`src/rtl/btop_pkg.sv`:
```
// Shared types and constants for the beta-top partial-sum storage controller.
// Slot geometry is derived from the code length N and the PE parallelism P.
// The quantisation width only affects the storage datapath, not this controller.
package btop_pkg;

  localparam int N        = 1024;
  localparam int P        = 64;
  localparam int WR_SLOTS = N / (4 * P);
  localparam int RD_SLOTS = 2 * WR_SLOTS;
  localparam int WR_W     = $clog2(WR_SLOTS);
  localparam int RD_W     = $clog2(RD_SLOTS);
  localparam int CNT_W    = RD_W + 1;

  typedef enum logic [1:0] {
    S_IDLE       = 2'd0,
    S_WRITE      = 2'd1,
    S_READ       = 2'd2,
    S_WR_PREEMPT = 2'd3
  } state_t;

  // Slot index of beat 'off' in a burst starting at 'base', wrapped to 'slots'.
  function automatic int unsigned slot_wrap(input int unsigned base,
                                            input int unsigned off,
                                            input int unsigned slots);
    return (base + off) % slots;
  endfunction

endpackage

```
`src/rtl/btop_burst_cnt.sv`:
```
// Burst sequencer: captures start slot and length on load, counts issued beats,
// and presents the current wrapped slot plus a last-beat flag. The beat counter
// holds whenever 'beat' is low, which lets the caller freeze a burst mid-way.
module btop_burst_cnt
  import btop_pkg::*;
#(
  parameter int SLOTS = 4,
  parameter int W     = $clog2(SLOTS)
) (
  input  logic         clk,
  input  logic         rst,
  input  logic         load,
  input  logic [W-1:0] start,
  input  logic [W-1:0] len_m1,
  input  logic         beat,
  output logic [W-1:0] slot,
  output logic         last
);

  logic [W-1:0] start_q;
  logic [W-1:0] len_q;
  logic [W-1:0] idx_q;

  // Burst parameters and beat index; load restarts the burst, beat advances it.
  // NOTE: sequential state is written with <= only, so every register samples
  // the pre-edge values and block ordering cannot create races.
  always_ff @(posedge clk) begin
    if (rst) begin
      start_q <= '0;
      len_q   <= '0;
      idx_q   <= '0;
    end else if (load) begin
      start_q <= start;
      len_q   <= len_m1;
      idx_q   <= '0;
    end else if (beat) begin
      idx_q   <= idx_q + 1'b1;
    end
  end

  assign slot = W'(slot_wrap(32'(start_q), 32'(idx_q), SLOTS));
  assign last = (idx_q == len_q);

endmodule

```
`src/rtl/ram_btop_ctrl.sv`:
```
// Sequencer/arbiter for the beta-top partial-sum storage of the SCAN decoder.
// Writes win over reads in IDLE; reads produce rd_valid one cycle after r_en to
// line up with the storage's registered read port.
// Optional build macro: BTOP_HAZARD_CHK_EN -- tracks per-slot validity, stalls
// reads of not-yet-written slots and lets a write preempt a stalled read.
module ram_btop_ctrl
  import btop_pkg::*;
(
  input  logic             clk,
  input  logic             rst,
  input  logic             frame_clr,
  input  logic             wr_req,
  input  logic [WR_W-1:0]  wr_start,
  input  logic [WR_W-1:0]  wr_len_m1,
  output logic             wr_ack,
  output logic             wr_done,
  input  logic             rd_req,
  input  logic [RD_W-1:0]  rd_start,
  input  logic [RD_W-1:0]  rd_len_m1,
  output logic             rd_ack,
  output logic             rd_valid,
  output logic             rd_done,
  output logic             w_en,
  output logic [CNT_W-1:0] cnta,
  output logic             r_en,
  output logic [CNT_W-1:0] cntb,
  output logic             busy
);

  state_t          state_q, state_d;
  logic            wr_load, rd_load;
  logic [WR_W-1:0] wr_slot;
  logic [RD_W-1:0] rd_slot;
  logic            wr_last, rd_last;
  logic            rd_valid_q, rd_done_q;
  logic            rd_stall;

  btop_burst_cnt #(.SLOTS(WR_SLOTS)) u_wr_cnt (
    .clk    (clk),
    .rst    (rst),
    .load   (wr_load),
    .start  (wr_start),
    .len_m1 (wr_len_m1),
    .beat   (w_en),
    .slot   (wr_slot),
    .last   (wr_last)
  );

  btop_burst_cnt #(.SLOTS(RD_SLOTS)) u_rd_cnt (
    .clk    (clk),
    .rst    (rst),
    .load   (rd_load),
    .start  (rd_start),
    .len_m1 (rd_len_m1),
    .beat   (r_en),
    .slot   (rd_slot),
    .last   (rd_last)
  );

`ifdef BTOP_HAZARD_CHK_EN
  logic [RD_SLOTS-1:0] slot_valid;
  logic [WR_SLOTS-1:0] wr_half;

  // One-hot of the slot being written; it maps onto both halves of the read space.
  always_comb begin
    wr_half          = '0;
    wr_half[wr_slot] = w_en;
  end

  // Slot validity: frame_clr wipes, a write beat sets; a coinciding write wins.
  // NOTE: rst is sampled only at the clock edge; this small flag vector must be
  // reset (unlike a data RAM) because reads are gated on it.
  always_ff @(posedge clk) begin
    if (rst) slot_valid <= '0;
    else     slot_valid <= (frame_clr ? '0 : slot_valid) | {wr_half, wr_half};
  end

  assign rd_stall = ~slot_valid[rd_slot];
`else
  logic unused_frame_clr;
  assign unused_frame_clr = frame_clr;
  assign rd_stall         = 1'b0;
`endif

  // State register.
  always_ff @(posedge clk) begin
    if (rst) state_q <= S_IDLE;
    else     state_q <= state_d;
  end

  // Next-state, arbitration and beat strobes.
  // NOTE: every output of this block gets a default first, so no path can
  // leave a signal unassigned and infer a latch.
  always_comb begin
    state_d = state_q;
    wr_ack  = 1'b0;
    rd_ack  = 1'b0;
    wr_load = 1'b0;
    rd_load = 1'b0;
    w_en    = 1'b0;
    r_en    = 1'b0;
    wr_done = 1'b0;
    unique case (state_q)
      S_IDLE: begin
        if (wr_req) begin
          wr_ack  = 1'b1;
          wr_load = 1'b1;
          state_d = S_WRITE;
        end else if (rd_req) begin
          rd_ack  = 1'b1;
          rd_load = 1'b1;
          state_d = S_READ;
        end
      end
      S_WRITE: begin
        w_en = 1'b1;
        if (wr_last) begin
          wr_done = 1'b1;
          state_d = S_IDLE;
        end
      end
      S_READ: begin
        if (rd_stall) begin
`ifdef BTOP_HAZARD_CHK_EN
          // Read pointer stays frozen; let the missing data be written now.
          if (wr_req) begin
            wr_ack  = 1'b1;
            wr_load = 1'b1;
            state_d = S_WR_PREEMPT;
          end
`endif
        end else begin
          r_en = 1'b1;
          if (rd_last) state_d = S_IDLE;
        end
      end
`ifdef BTOP_HAZARD_CHK_EN
      S_WR_PREEMPT: begin
        w_en = 1'b1;
        if (wr_last) begin
          wr_done = 1'b1;
          state_d = S_READ;
        end
      end
`endif
      default: state_d = S_IDLE;
    endcase
  end

  // Read-data strobe pipeline matching the storage's one-cycle read latency.
  always_ff @(posedge clk) begin
    if (rst) begin
      rd_valid_q <= 1'b0;
      rd_done_q  <= 1'b0;
    end else begin
      rd_valid_q <= r_en;
      rd_done_q  <= r_en & rd_last;
    end
  end

  assign rd_valid = rd_valid_q;
  assign rd_done  = rd_done_q;
  assign cnta     = w_en ? CNT_W'(wr_slot) : '0;
  assign cntb     = r_en ? CNT_W'(rd_slot) : '0;
  assign busy     = (state_q != S_IDLE);

endmodule

```
`config.mk`:
```
export PLATFORM = asap7
export DESIGN_NAME = ram_btop_ctrl
export DESIGN_NICKNAME = d
export VERILOG_FILES = /design/src/rtl/btop_pkg.sv /design/src/rtl/btop_burst_cnt.sv /design/src/rtl/ram_btop_ctrl.sv
export SDC_FILE = /design/constraint.sdc
export NUM_CORES = 1
export LEC_CHECK = 0
export BUFFER_PORTS_ARGS = -buffer_cell BUFx2_ASAP7_75t_R
export CAP_MARGIN = 20
export CORE_ASPECT_RATIO = 1.4
export CORE_MARGIN = 1
export CORE_UTILIZATION = 52
export CORNER = BC
export CTS_BUF_LIST = BUFx4_ASAP7_75t_R BUFx8_ASAP7_75t_R BUFx16f_ASAP7_75t_R
export DETAILED_ROUTE_END_ITERATION = 10
export PLACE_DENSITY = 0.8
export SYNTH_ARGS = -nofsm -noshare
export SYNTH_HDL_FRONTEND = slang
export SYNTH_SLANG_ARGS = --single-unit
```
`constraint.sdc`:
```
# times in ps, capacitances in fF
create_clock -name clk -period 180 [get_ports clk]
set_input_delay 18 -clock clk [delete_from_list [all_inputs] [get_ports clk]]
set_output_delay 18 -clock clk [all_outputs]
set_load 2 [all_outputs]
```
== Word level (Yosys, flattened, before mapping) ==
Index checks and enable logic that the tools add are counted.
Storage, ports and cells
  register bits after elaboration: 19
  latch bits: 0
  RAM bits: 0
  ROM bits: 0
  input bits: 15
  word-level logic and storage cells: 42
  memories kept: 0
Operators by class
  add/sub/neg operators: 4
  $mul: 0
  divide/modulo/power cells: 0
  $lt $le $gt $ge: 0
  eq/ne operators: 7
  shift-type cells: 0
  mux-type cells: 16
  bitwise logic cells: 1
  reduce and logical (&&, ||, !) cells: 5
Operators with widths (number)
  2-bit 2-to-1 mux: 5
  1-bit 2-to-1 mux: 9
  2-bit one-hot mux with 3 select lines: 1
  2-bit OR reduction: 2
  3-bit by 1-bit adder with 3-bit output, second input constant: 1
  3-bit adder: 1
  3-bit equality test: 1
  3-bit 2-to-1 mux: 1
  3-bit inequality test, second input constant: 1
  3-bit AND reduction: 1
  2-bit by 1-bit adder with 2-bit output, second input constant: 1
  2-bit adder: 1
  2-bit by 1-bit equality test with 1-bit output, second input constant: 1
  2-bit equality test: 1
  2-bit equality test, second input constant: 1
  2-bit logical NOT: 1
  2-bit by 1-bit inequality test with 1-bit output, second input constant: 1
  2-bit inequality test, second input constant: 1
  2-bit nonzero test: 1
  1-bit AND: 1

== Logic depth before layout (Yosys ltp) ==
Gate-level depths: netlist of the first run.
  depth in word-level cells: 4
  depth in mapped cells: 6
  mapped depth without buffers: 5

== Cells and area by module ==
Synthesis of the first run repeated with hierarchy kept, for this count alone.
Second synthesis, totals
  cell total of the unflattened synthesis: 123
  area total of the unflattened synthesis: 16.198 um^2
Modules (own cells, without submodules)
  btop_burst_cnt at u_rd_cnt: times used 1, cells an instance 52, area each 7.042 um^2, sequential area each 2.624 um^2
  btop_burst_cnt at u_wr_cnt: times used 1, cells an instance 36, area each 5.220 um^2, sequential area each 1.750 um^2
  ram_btop_ctrl: times used 1, cells an instance 35, area each 3.937 um^2, sequential area each 1.166 um^2

== Least setup slack after synthesis of the first run ==
OpenSTA, ideal clock, no wires.
  kind: register to output
  start point: reg u_rd_cnt.idx_q[0]
  end point: out cntb[2]
  arrival: 145.0 ps
  slack: 17.0 ps
  cell stages (with the launch flop): 7
  buffers on the path: 1
  cell sequence: DFFHQNx1 -> BUFx2 -> NOR2x1 -> FAx1 -> XNOR2x2 -> XNOR2x2 -> NOR2x1
On the way
  word-level cells in the longest chain between the ends: 2
Ends and longest elaborated chain
  start: declaration: RTL line btop_burst_cnt.sv:22  | logic [W-1:0] idx_q;
  start signal: assignment: RTL line btop_burst_cnt.sv:37  | idx_q <= idx_q + 1'b1;
  3-bit adder: RTL line btop_pkg.sv:25  | return (base + off) % slots;
  3-bit 2-to-1 mux: RTL line ram_btop_ctrl.sv:164  | assign cntb = r_en ? CNT_W'(rd_slot) : '0;
  end: declaration: RTL line ram_btop_ctrl.sv:26  | output logic [CNT_W-1:0] cntb,
No other way between the ends.

== Final worst setup path of the first run ==
  start point: reg u_rd_cnt.start_q[0]
  end point: out cntb[2]
On the way
  word-level cells in the longest chain between the ends: 2
Ends and longest elaborated chain
  start: declaration: RTL line btop_burst_cnt.sv:20  | logic [W-1:0] start_q;
  start signal: assignment: RTL line btop_burst_cnt.sv:33  | start_q <= start;
  3-bit adder: RTL line btop_pkg.sv:25
  3-bit 2-to-1 mux: RTL line ram_btop_ctrl.sv:164
No other way between the ends.

==> reports/metrics.yaml, run 1 <==
drtPass1Iterations: 2
max_stage_delay_ps: 42
ios: 31
maxSlewViolCount: 0
core-area_um2: 26.0
num_vias: 1026
die_w_um: 6.45
clk_latency_ps: 39
cts-root-buf: "BUFx4"
synth_top_cell_by_area: "DFFHQNx1"
vdd_drop_max_uv: 9660
min_period_ps: 203
period_share: 1.13
synth.avg_cell_area_um2: 0.134
nets: 172
port_buffers: 26
cts_made_buffers: 3
drtAntennaViolNets: 0
synthFlopType: "DFFHQNx1"
slowest_stage: "DFFHQNx1"
start_kind: "flop"
internal_power_w: 0.000283
rsz0062_at_grt: "yes"
first_iter_violations: 16
powerDensity_nw_per_um2: 20200
setup_ws_ps: -22.8
final_cell_count_no_fill: 199
pwr-share-seq: 0.475
p_total_w: 0.000393
num_rows: 22
grt_usage: 0.0589
cts.htree.levels: 1
clock.fmax_mhz: 4930
dp_hpwl_um: 180
syn_inst: 108
power_leakage_nw: 13.1
skew_ps: 1.96
grt_pass1_vias: 969
slew_headroom: 0.786
synth_top_cell_area_share: 0.384
yosysMostFrequentCell: "DFFHQNx1"
clock_power_share: 0.238
die_area_um2: 53.1
routedWlPerCell_um: 1.22
cts_tree: "done"
grt_max_degree: 17
start_util: 0.555
drive_gt1_frac: 0.600
async_reset_ff_frac: 0
min_path_type: "primary input to flop"
timing.critical_path.arrival_ps: 185
dpl_cell_area_um2: 17.2
clkTransAtPathRegs_ps: 17
fin_util: 0.749
cp_cell_sequence: "NOR2x1 -> FAx1 -> XNOR2x2 -> XNOR2x2 -> NOR2x1 -> BUFx3"
diodes: 0
syn-cell-area_um2: 14.4
fin_area_um2: 19.4
hold_viol_final: 0
clock-sinks: 19
synthTopCellsByArea: "DFFHQNx1 (38%), XOR2x2 (8.9%), OA211x2 (8.1%)"
area_delta_synth_final_pct: 34.9
p_sw_w: 0.000110
setup-violations-final: 1
crit_path_end_kind: "primary output"
synth_seq_cells: 19
gp_congestion: 0.481
die_h_um: 8.23
grt_first_pass_wirelength_um: 401
worst_pin_slew_ps: 68.6
nFillCells: 136
overflow: 0
cap_violations: 0
cp_max_fo: 2
synth_commonest_cells: "DFFHQNx1 (19), INVx1 (12), NAND2x1 (10), OA211x2 (10)"
yosysSeqAreaShare: 0.384
worstPathRequired_ps: 162
failed_checks: "setup timing"
path_class: "flop to primary output"
outcome: "complete, but fails checks"
ys_types: 25
rrSetupSlack_ps: 16
switching_share: 0.279
place_inst: 175
drcViolationCount: 0
routed_wl_um: 243
cts_buffer_depth: 2
comb_power_share: 0.286
via_per_inst: 5.16
ys_warn_count: 1
-- kinds of logic after synthesis --
kind of cell,after synthesis,share of synthesized area
and+or+nand+nor,35,0.219
adders and majority gates,1,0.0142
AOI/OAI and AO/OA,17,0.138
other,1,0.00303
xor gates and xnor gates,13,0.145
DFF,19,0.384
buffers and inverters,22,0.0971
-- flip-flops by register name, summed over array words and instances, names as in the netlist --
register and flops:
u_rd_cnt.idx_q 3, u_rd_cnt.len_q 3, u_rd_cnt.start_q 3, state_q 2
u_wr_cnt.idx_q 2, u_wr_cnt.len_q 2, u_wr_cnt.start_q 2, rd_done 1
rd_valid 1
-- cells in the final DEF (no fill, tap or decap), types with 3 or more instances in the layout --
cell type  instances
INVx1             11
INVx2              3
AND2x2             4
XNOR2x2            5
OAI21x1            3
NAND2x1            9
NOR2x1             3
BUFx3             18
XOR2x2             8
DFFHQNx1          16
BUFx2             32
TIELOx1            3
BUFx4              3
OA211x2           10
DFFHQNx2           3
AND3x1             8
OR3x1              4
-- final cells by class --
class                   count  area [um2]  area share
multi-input cells          66        7.58       0.390
flip-flops and latches     19        5.58       0.287
repair buffers             50        3.91       0.201
well taps                  44        1.28      0.0660
inverters                  13       0.598      0.0307
clock buffers               3       0.306      0.0157
tie cells                   3       0.131     0.00675
clock inverters             1      0.0583     0.00300
-- critical path, delay by kind of cell, from the launching register on --
family        cells  cell delay [ps]
xor+xnor          2               50
flops             1               42
fa+ha+maj         1               18
simple gates      2               21
buf+inv           1               14
-- per-layer routing --
| layer | routed length (um) | global-route usage | part of all wire | vias up |
|---|---|---|---|---|
| M6 | 0 | 0 | 0 | 0 |
| M4 | 17 | 0.0237 | 0.070 | 17 |
| M7 | 0 | 0 | 0 | - |
| M5 | 13 | 0.0319 | 0.053 | 0 |
| M3 | 124 | 0.119 | 0.51 | 45 |
| M1 | - | - | - | 434 |
| M2 | 88 | 0.114 | 0.36 | 530 |
-- power by group through the flow --
| stage | registers (W) | clock network [W] | logic [W] |
|---|---|---|---|
| final | 0.000187 | 0.0000936 | 0.000112 |
| after global routing | 0.000187 | 0.0000985 | 0.000117 |
| after CTS | 0.000187 | 0.0000940 | 0.000106 |
| after detailed placement | 0.000193 | 0 | 0.0000940 |
| after global placement | 0.000192 | 0 | 0.0000933 |
| after floorplan | 0.000189 | 0 | 0.0000822 |
-- per-stage QoR --
step           TNS [ps]  setup slack [ps]  hold slack (ps)
2_1_floorplan         0              17.0             21.6
3_3_place_gp          0              15.9             34.2
3_5_place_dp          0              14.1             34.2
4_1_cts           -22.6             -22.6             3.69
5_1_grt           -29.4             -26.9             4.39
6_report          -22.8             -22.8             3.53
-- worst paths after layout --
kind | start | end | depth (start not counted)
min | rst | rd_done | 4
min reg2reg | u_rd_cnt.start_q[1] | u_rd_cnt.start_q[1] | 2
max | u_rd_cnt.start_q[0] | cntb[2] | 6
max reg2reg | state_q[0] | u_wr_cnt.idx_q[1] | 5
-- timing repair --
action | CTS | global route
setup buffers | 4 | 6
pin swaps | 2 | 2
gates resized for setup | 5 | 5
hold endpoints to repair | 10 | 0
hold buffers | 10 | 0
endpoints found under the setup margin | 7 | 8
No activity file was read; power rests on OpenSTA's default activity.
==> inputs of run 2 (changes only) <==
- CORE_UTILIZATION: 52 -> 45
- PLACE_DENSITY: 0.8 -> 0.74
- clock period: 180 -> 170 ps (I/O delays scaled with it)
==> reports/metrics.yaml, run 2 (synthesized netlist as in run 1, its figures left out) <==
outcome: "complete, but fails checks"
failed_checks: "setup timing"
clock.fmax_mhz: 4890
power_leakage_nw: 15.1  # +15%
timing.critical_path.arrival_ps: 187  # +3 ps
period_share: 1.20
r2r_start: "state_q[0]"
min_period_ps: 204
num_vias: 1089  # +6.1%
overflow: 0  # unchanged
grt_max_degree: 17  # unchanged
start_util: 0.468  # -0.0867
wl_m4_um: 24  # +41%
reg2regPathDepth: 6  # +1
routed_wl_um: 269  # +11%
crit_family: "XOR/XNOR gates"
setup-violations-final: 4  # +3
tns_ps: -50.4  # -27.6 ps
path_class: "flop to primary output"
drtAntennaViolNets: 0  # unchanged
cts-root-buf: "BUFx4"
cap_violations: 0  # unchanged
nets: 183  # +6.4%
num_rows: 24  # +9.1%
rrSetupSlack_ps: 3  # -13 ps
wl_m2_um: 88  # unchanged
skew_ps: 1.32  # -0.648 ps
max_stage_delay_ps: 42  # about the same
vdd_drop_max_uv: 7680  # -20%
critPathBufInv: 1  # unchanged
cp_max_fo: 2  # unchanged
clk_latency_ps: 38  # about the same
reg2reg_to: "u_rd_cnt.start_q[1]"
die_h_um: 8.70  # +5.7%
place_ws_ps: 5.70  # -8.41 ps
clkTransAtPathRegs_ps: 16  # about the same
via_per_inst: 5.09  # -1.3%
cts_buffer_depth: 2  # unchanged
rsz0062_at_grt: "yes"
p_total_w: 0.000449  # +14%
min_path_cells: 4  # unchanged
diodes: 0  # unchanged
maxSlewViolCount: 0  # unchanged
setup_ws_ps: -34.4  # -11.6 ps
drive_gt1_frac: 0.645  # +0.0446
reg.largest.list: "u_rd_cnt.idx_q (3), u_rd_cnt.len_q (3), u_rd_cnt.start_q (3)"
port_buffers: 26  # unchanged
slew_headroom: 0.781  # -0.00425
clock-sinks: 19  # unchanged
dp_hpwl_um: 197  # +9.6%
drcViolationCount: 0  # unchanged
hold_viol_final: 0  # unchanged
crit_path_end_kind: "primary output"
worstPathRequired_ps: 153  # -9 ps
min_path_type: "primary input to flop"
final_cell_mix: "BUFx2 (27), BUFx3 (27), DFFHQNx1 (16), OA211x2 (10), NAND2x1 (9)"
cp_cell_sequence: "NOR2x1 -> FAx1 -> XNOR2x2 -> XNOR2x2 -> NOR2x1 -> BUFx3"
first_iter_violations: 17  # +1
gp_congestion: 0.486  # +1.0%
grt_usage: 0.0599  # +0.00107
grt_first_pass_wirelength_um: 440  # +9.7%
grt_pass1_vias: 1072  # +11%
start_kind: "flop"
cts_tree: "done"
cts_made_buffers: 3  # unchanged
routed-wl-m3_um: 143  # +15%
core-area_um2: 30.8  # +19%
hp-start: "rst"
top_layer: "M5"
die_area_um2: 59.0  # +11%
area_delta_synth_final_pct: 46.5
holdPathEnd: "rd_done"
die_w_um: 6.78  # +5.2%
routedWlPerCell_um: 1.26  # +2.9%
worst_pin_slew_ps: 70.0  # +1.36 ps
powerDensity_nw_per_um2: 21300  # +5.3%
cts.htree.levels: 1  # unchanged
ios: 31  # unchanged
slowest_stage: "DFFHQNx1"
drtPass1Iterations: 4  # +2
==> run 2: layer usage <==
layer,track usage,vias up
M4,0.0262,15
M3,0.124,46
M6,0,0
M1,-,456
M2,0.111,572
M5,0.0310,0
M7,0,-
==> run 2: where the power goes <==
part           total (W)  internal [W]  switching [W]  leakage (nW)
clock network   0.000109     0.0000563      0.0000531         0.304
logic           0.000143     0.0000867      0.0000561          11.6
registers       0.000197      0.000186      0.0000110          3.22
total           0.000449      0.000329       0.000120          15.1
==> run 2: repair_timing <==
item,in CTS,in global routing
pin swaps,6,7
setup buffers,12,7
endpoints found under the hold margin,10,0
gates resized for setup,14,17
hold buffers,10,0
setup endpoints to repair,9,9
cloned,0,0
==> run 2: cell type report <==
| cell class | count | area (um2) |
|---|---|---|
| tie cells | 3 | 0.131 |
| inverters | 13 | 0.700 |
| fillers | 159 | 9.67 |
| multi-input cells | 66 | 7.58 |
| flip-flops and latches | 19 | 5.58 |
| clock buffers | 4 | 0.408 |
| repair buffers | 61 | 5.32 |
| well taps | 48 | 1.40 |
==> run 2: worst register-to-register path, delay by kind of cell, from the launching register on <==
| kind | cells | stage delay [ps] |
|---|---|---|
| buf+inv | 2 | 37 |
| flops | 1 | 49 |
| compound gates | 1 | 24 |
| simple gates | 3 | 58 |
==> run 2: per-stage QoR <==
stage	cell area (um2)	instances	util	hold slack, ps
6_report	21.1	214	0.686	3.58
5_1_grt	21.1	214	0.686	3.60
4_1_cts	20.1	207	0.652	3.45
3_5_place_dp	17.5	181	0.569	34.1
3_3_place_gp	17.5	181	0.569	34.0
2_1_floorplan	14.5	110	-	20.6
==> run 2: worst max path at each step <==
stage                                 start                   to  slack (ps)  cells past startpoint
after floorplan           u_rd_cnt.idx_q[0]              cntb[2]           8                      6
after global placement           state_q[1]  u_rd_cnt.start_q[1]           8                      4
after detailed placement         state_q[1]  u_rd_cnt.start_q[1]           6                      4
after CTS                 u_rd_cnt.idx_q[0]              cntb[2]         -35                      6
after global routing      u_rd_cnt.idx_q[0]              cntb[2]         -39                      6
final                     u_rd_cnt.idx_q[0]              cntb[2]         -34                      6
==> inputs of run 3 (changes only) <==
- PLACE_DENSITY: 0.74 -> 0.84
==> reports/metrics.yaml, run 3 (synthesized netlist as in run 1, its figures left out) <==
dp_hpwl_um: 190  # -4.0%
core-area_um2: 30.8  # unchanged
die_w_um: 6.78  # unchanged
area_delta_synth_final_pct: 39.5
grt_first_pass_wirelength_um: 459  # +4.3%
skew_ps: 1.67  # +0.357 ps
slowest_stage: "DFFHQNx1"
cts_made_buffers: 3  # unchanged
cts-root-buf: "BUFx4"
max_stage_delay_ps: 42  # about the same
ios: 31  # unchanged
overflow: 0  # unchanged
nets: 176  # -3.8%
dpl_cell_area_um2: 17.4  # -0.67%
die_h_um: 8.70  # unchanged
power_leakage_nw: 13.8  # -8.6%
outcome: "complete, but fails checks"
setup-violations-final: 5  # +1
clkTransAtPathRegs_ps: 17  # about the same
routedWlPerCell_um: 1.34  # +6.5%
drive_gt1_frac: 0.616  # -0.0282
maxSlewViolCount: 0  # unchanged
worst_pin_slew_ps: 74.9  # +4.91 ps
min_period_ps: 203  # -1.09 ps
mostFrequentLayoutCell: "BUFx2"
die_area_um2: 59.0  # unchanged
timing.critical_path.arrival_ps: 186  # about the same
grt_usage: 0.0618  # +0.00183
clock.fmax_mhz: 4920  # +0.54%
cts_buffer_depth: 2  # unchanged
rsz0062_at_grt: "yes"
multi_input_area_um2: 7.58  # unchanged
port_buffers: 26  # unchanged
grt_pass1_vias: 1135  # +5.9%
cap_violations: 0  # unchanged
path_class: "flop to primary output"
setup_ws_ps: -33.3  # +1.09 ps
powerDensity_nw_per_um2: 21200  # -0.31%
clock-sinks: 19  # unchanged
drtPass1Iterations: 2  # -2
clk_latency_ps: 39  # about the same
worstPathRequired_ps: 153  # about the same
fin_util: 0.653  # -0.0327
slew_headroom: 0.766  # -0.0154
period_share: 1.20  # -0.00641
min_path_type: "primary input to flop"
grt_max_degree: 17  # unchanged
via_per_inst: 5.24  # +3.0%
cts.htree.levels: 1  # unchanged
cp_cell_sequence: "NOR2x1 -> FAx1 -> XNOR2x2 -> XNOR2x2 -> NOR2x1 -> BUFx3"
gp_congestion: 0.485  # -0.10%
cp_max_fo: 2  # unchanged
start_kind: "flop"
drtAntennaViolNets: 0  # unchanged
ff_latch_area_um2: 5.57  # -0.26%
reg.largest.list: "u_rd_cnt.idx_q (3), u_rd_cnt.len_q (3), u_rd_cnt.start_q (3)"
num_rows: 24  # unchanged
crit_path_end_kind: "primary output"
final_cell_mix: "BUFx2 (30), BUFx3 (22), DFFHQNx1 (17), OA211x2 (10)"
vdd_drop_max_uv: 9280  # +21%
hold_viol_final: 0  # unchanged
nFillCells: 170  # +6.9%
diodes: 0  # unchanged
fin_area_um2: 20.1  # -4.8%
routed_wl_um: 277  # +3.0%
cts_tree: "done"
failed_checks: "setup timing"
start_util: 0.468  # unchanged
num_vias: 1085  # -0.37%
first_iter_violations: 37  # +20
drcViolationCount: 0  # unchanged
-- run 3: cell types whose count changed in the layout (fill, tap and decap cells not counted), sizes merged --
cell  delta
INV      +1
BUF      -8
-- run 3: stage by stage --
step,instances,total power [W],setup WS (ps),TNS (ps),hold WS [ps]
floorplan,110,0.000287,7.98,0,20.6
global placement,179,0.000304,6.97,0,33.3
detailed placement,179,0.000305,5.10,0,33.8
CTS,203,0.000419,-33.6,-44.8,3.03
global route,207,0.000438,-39.3,-73.3,3.03
finish,207,0.000426,-33.3,-46.0,2.75
-- run 3: area by class of cell --
cell class                 count  share of cell area
clock buffer                   3              0.0152
tap                           48              0.0696
multi-input combinational     66               0.377
clock inverter                 1             0.00290
sequential                    19               0.277
tie                            3             0.00652
inverter                      13              0.0333
timing repair buffer          54               0.219
-- run 3: critical path: cells and delay by family (launching register included) --
kind                       cells  cell delay, ps
adders and majority gates      1              19
xor gates and xnor gates       2              50
buffers and inverters          1              14
DFF                            1              42
and+or+nand+nor                2              21
-- run 3: repair_timing --
| action | in CTS | in global routing |
|---|---|---|
| hold buffers | 10 | 0 |
| cloned | 0 | 0 |
| pin swaps | 7 | 4 |
| resized for setup | 10 | 7 |
| endpoints found under the hold margin | 10 | 0 |
| setup buffers | 10 | 4 |
| setup endpoints to repair | 9 | 9 |
-- run 3: where the power goes --
part           switching [W]  internal [W]  total (W)
combinational      0.0000552     0.0000758   0.000131
clock              0.0000555     0.0000444  0.0000999
sequential        0.00000995      0.000185   0.000195
-- run 3: final timing paths --
check / startpoint / end / slack, ps / depth (start not counted)
max: u_rd_cnt.idx_q[0] / cntb[2] / -33 / 6
min: rst / rd_done / 3 / 4
max reg2reg: state_q[0] / u_wr_cnt.idx_q[1] / 10 / 6
min reg2reg: u_rd_cnt.start_q[1] / u_rd_cnt.start_q[1] / 57 / 2
-- run 3: metal layers --
metal / GRT usage / routed length [um] / vias to the layer above
M7: 0 / 0 / -
M5: 0.0303 / 16 / 0
M2: 0.108 / 89 / 577
M3: 0.134 / 149 / 47
M1: - / - / 442
M6: 0 / 0 / 0
M4: 0.0262 / 22 / 19
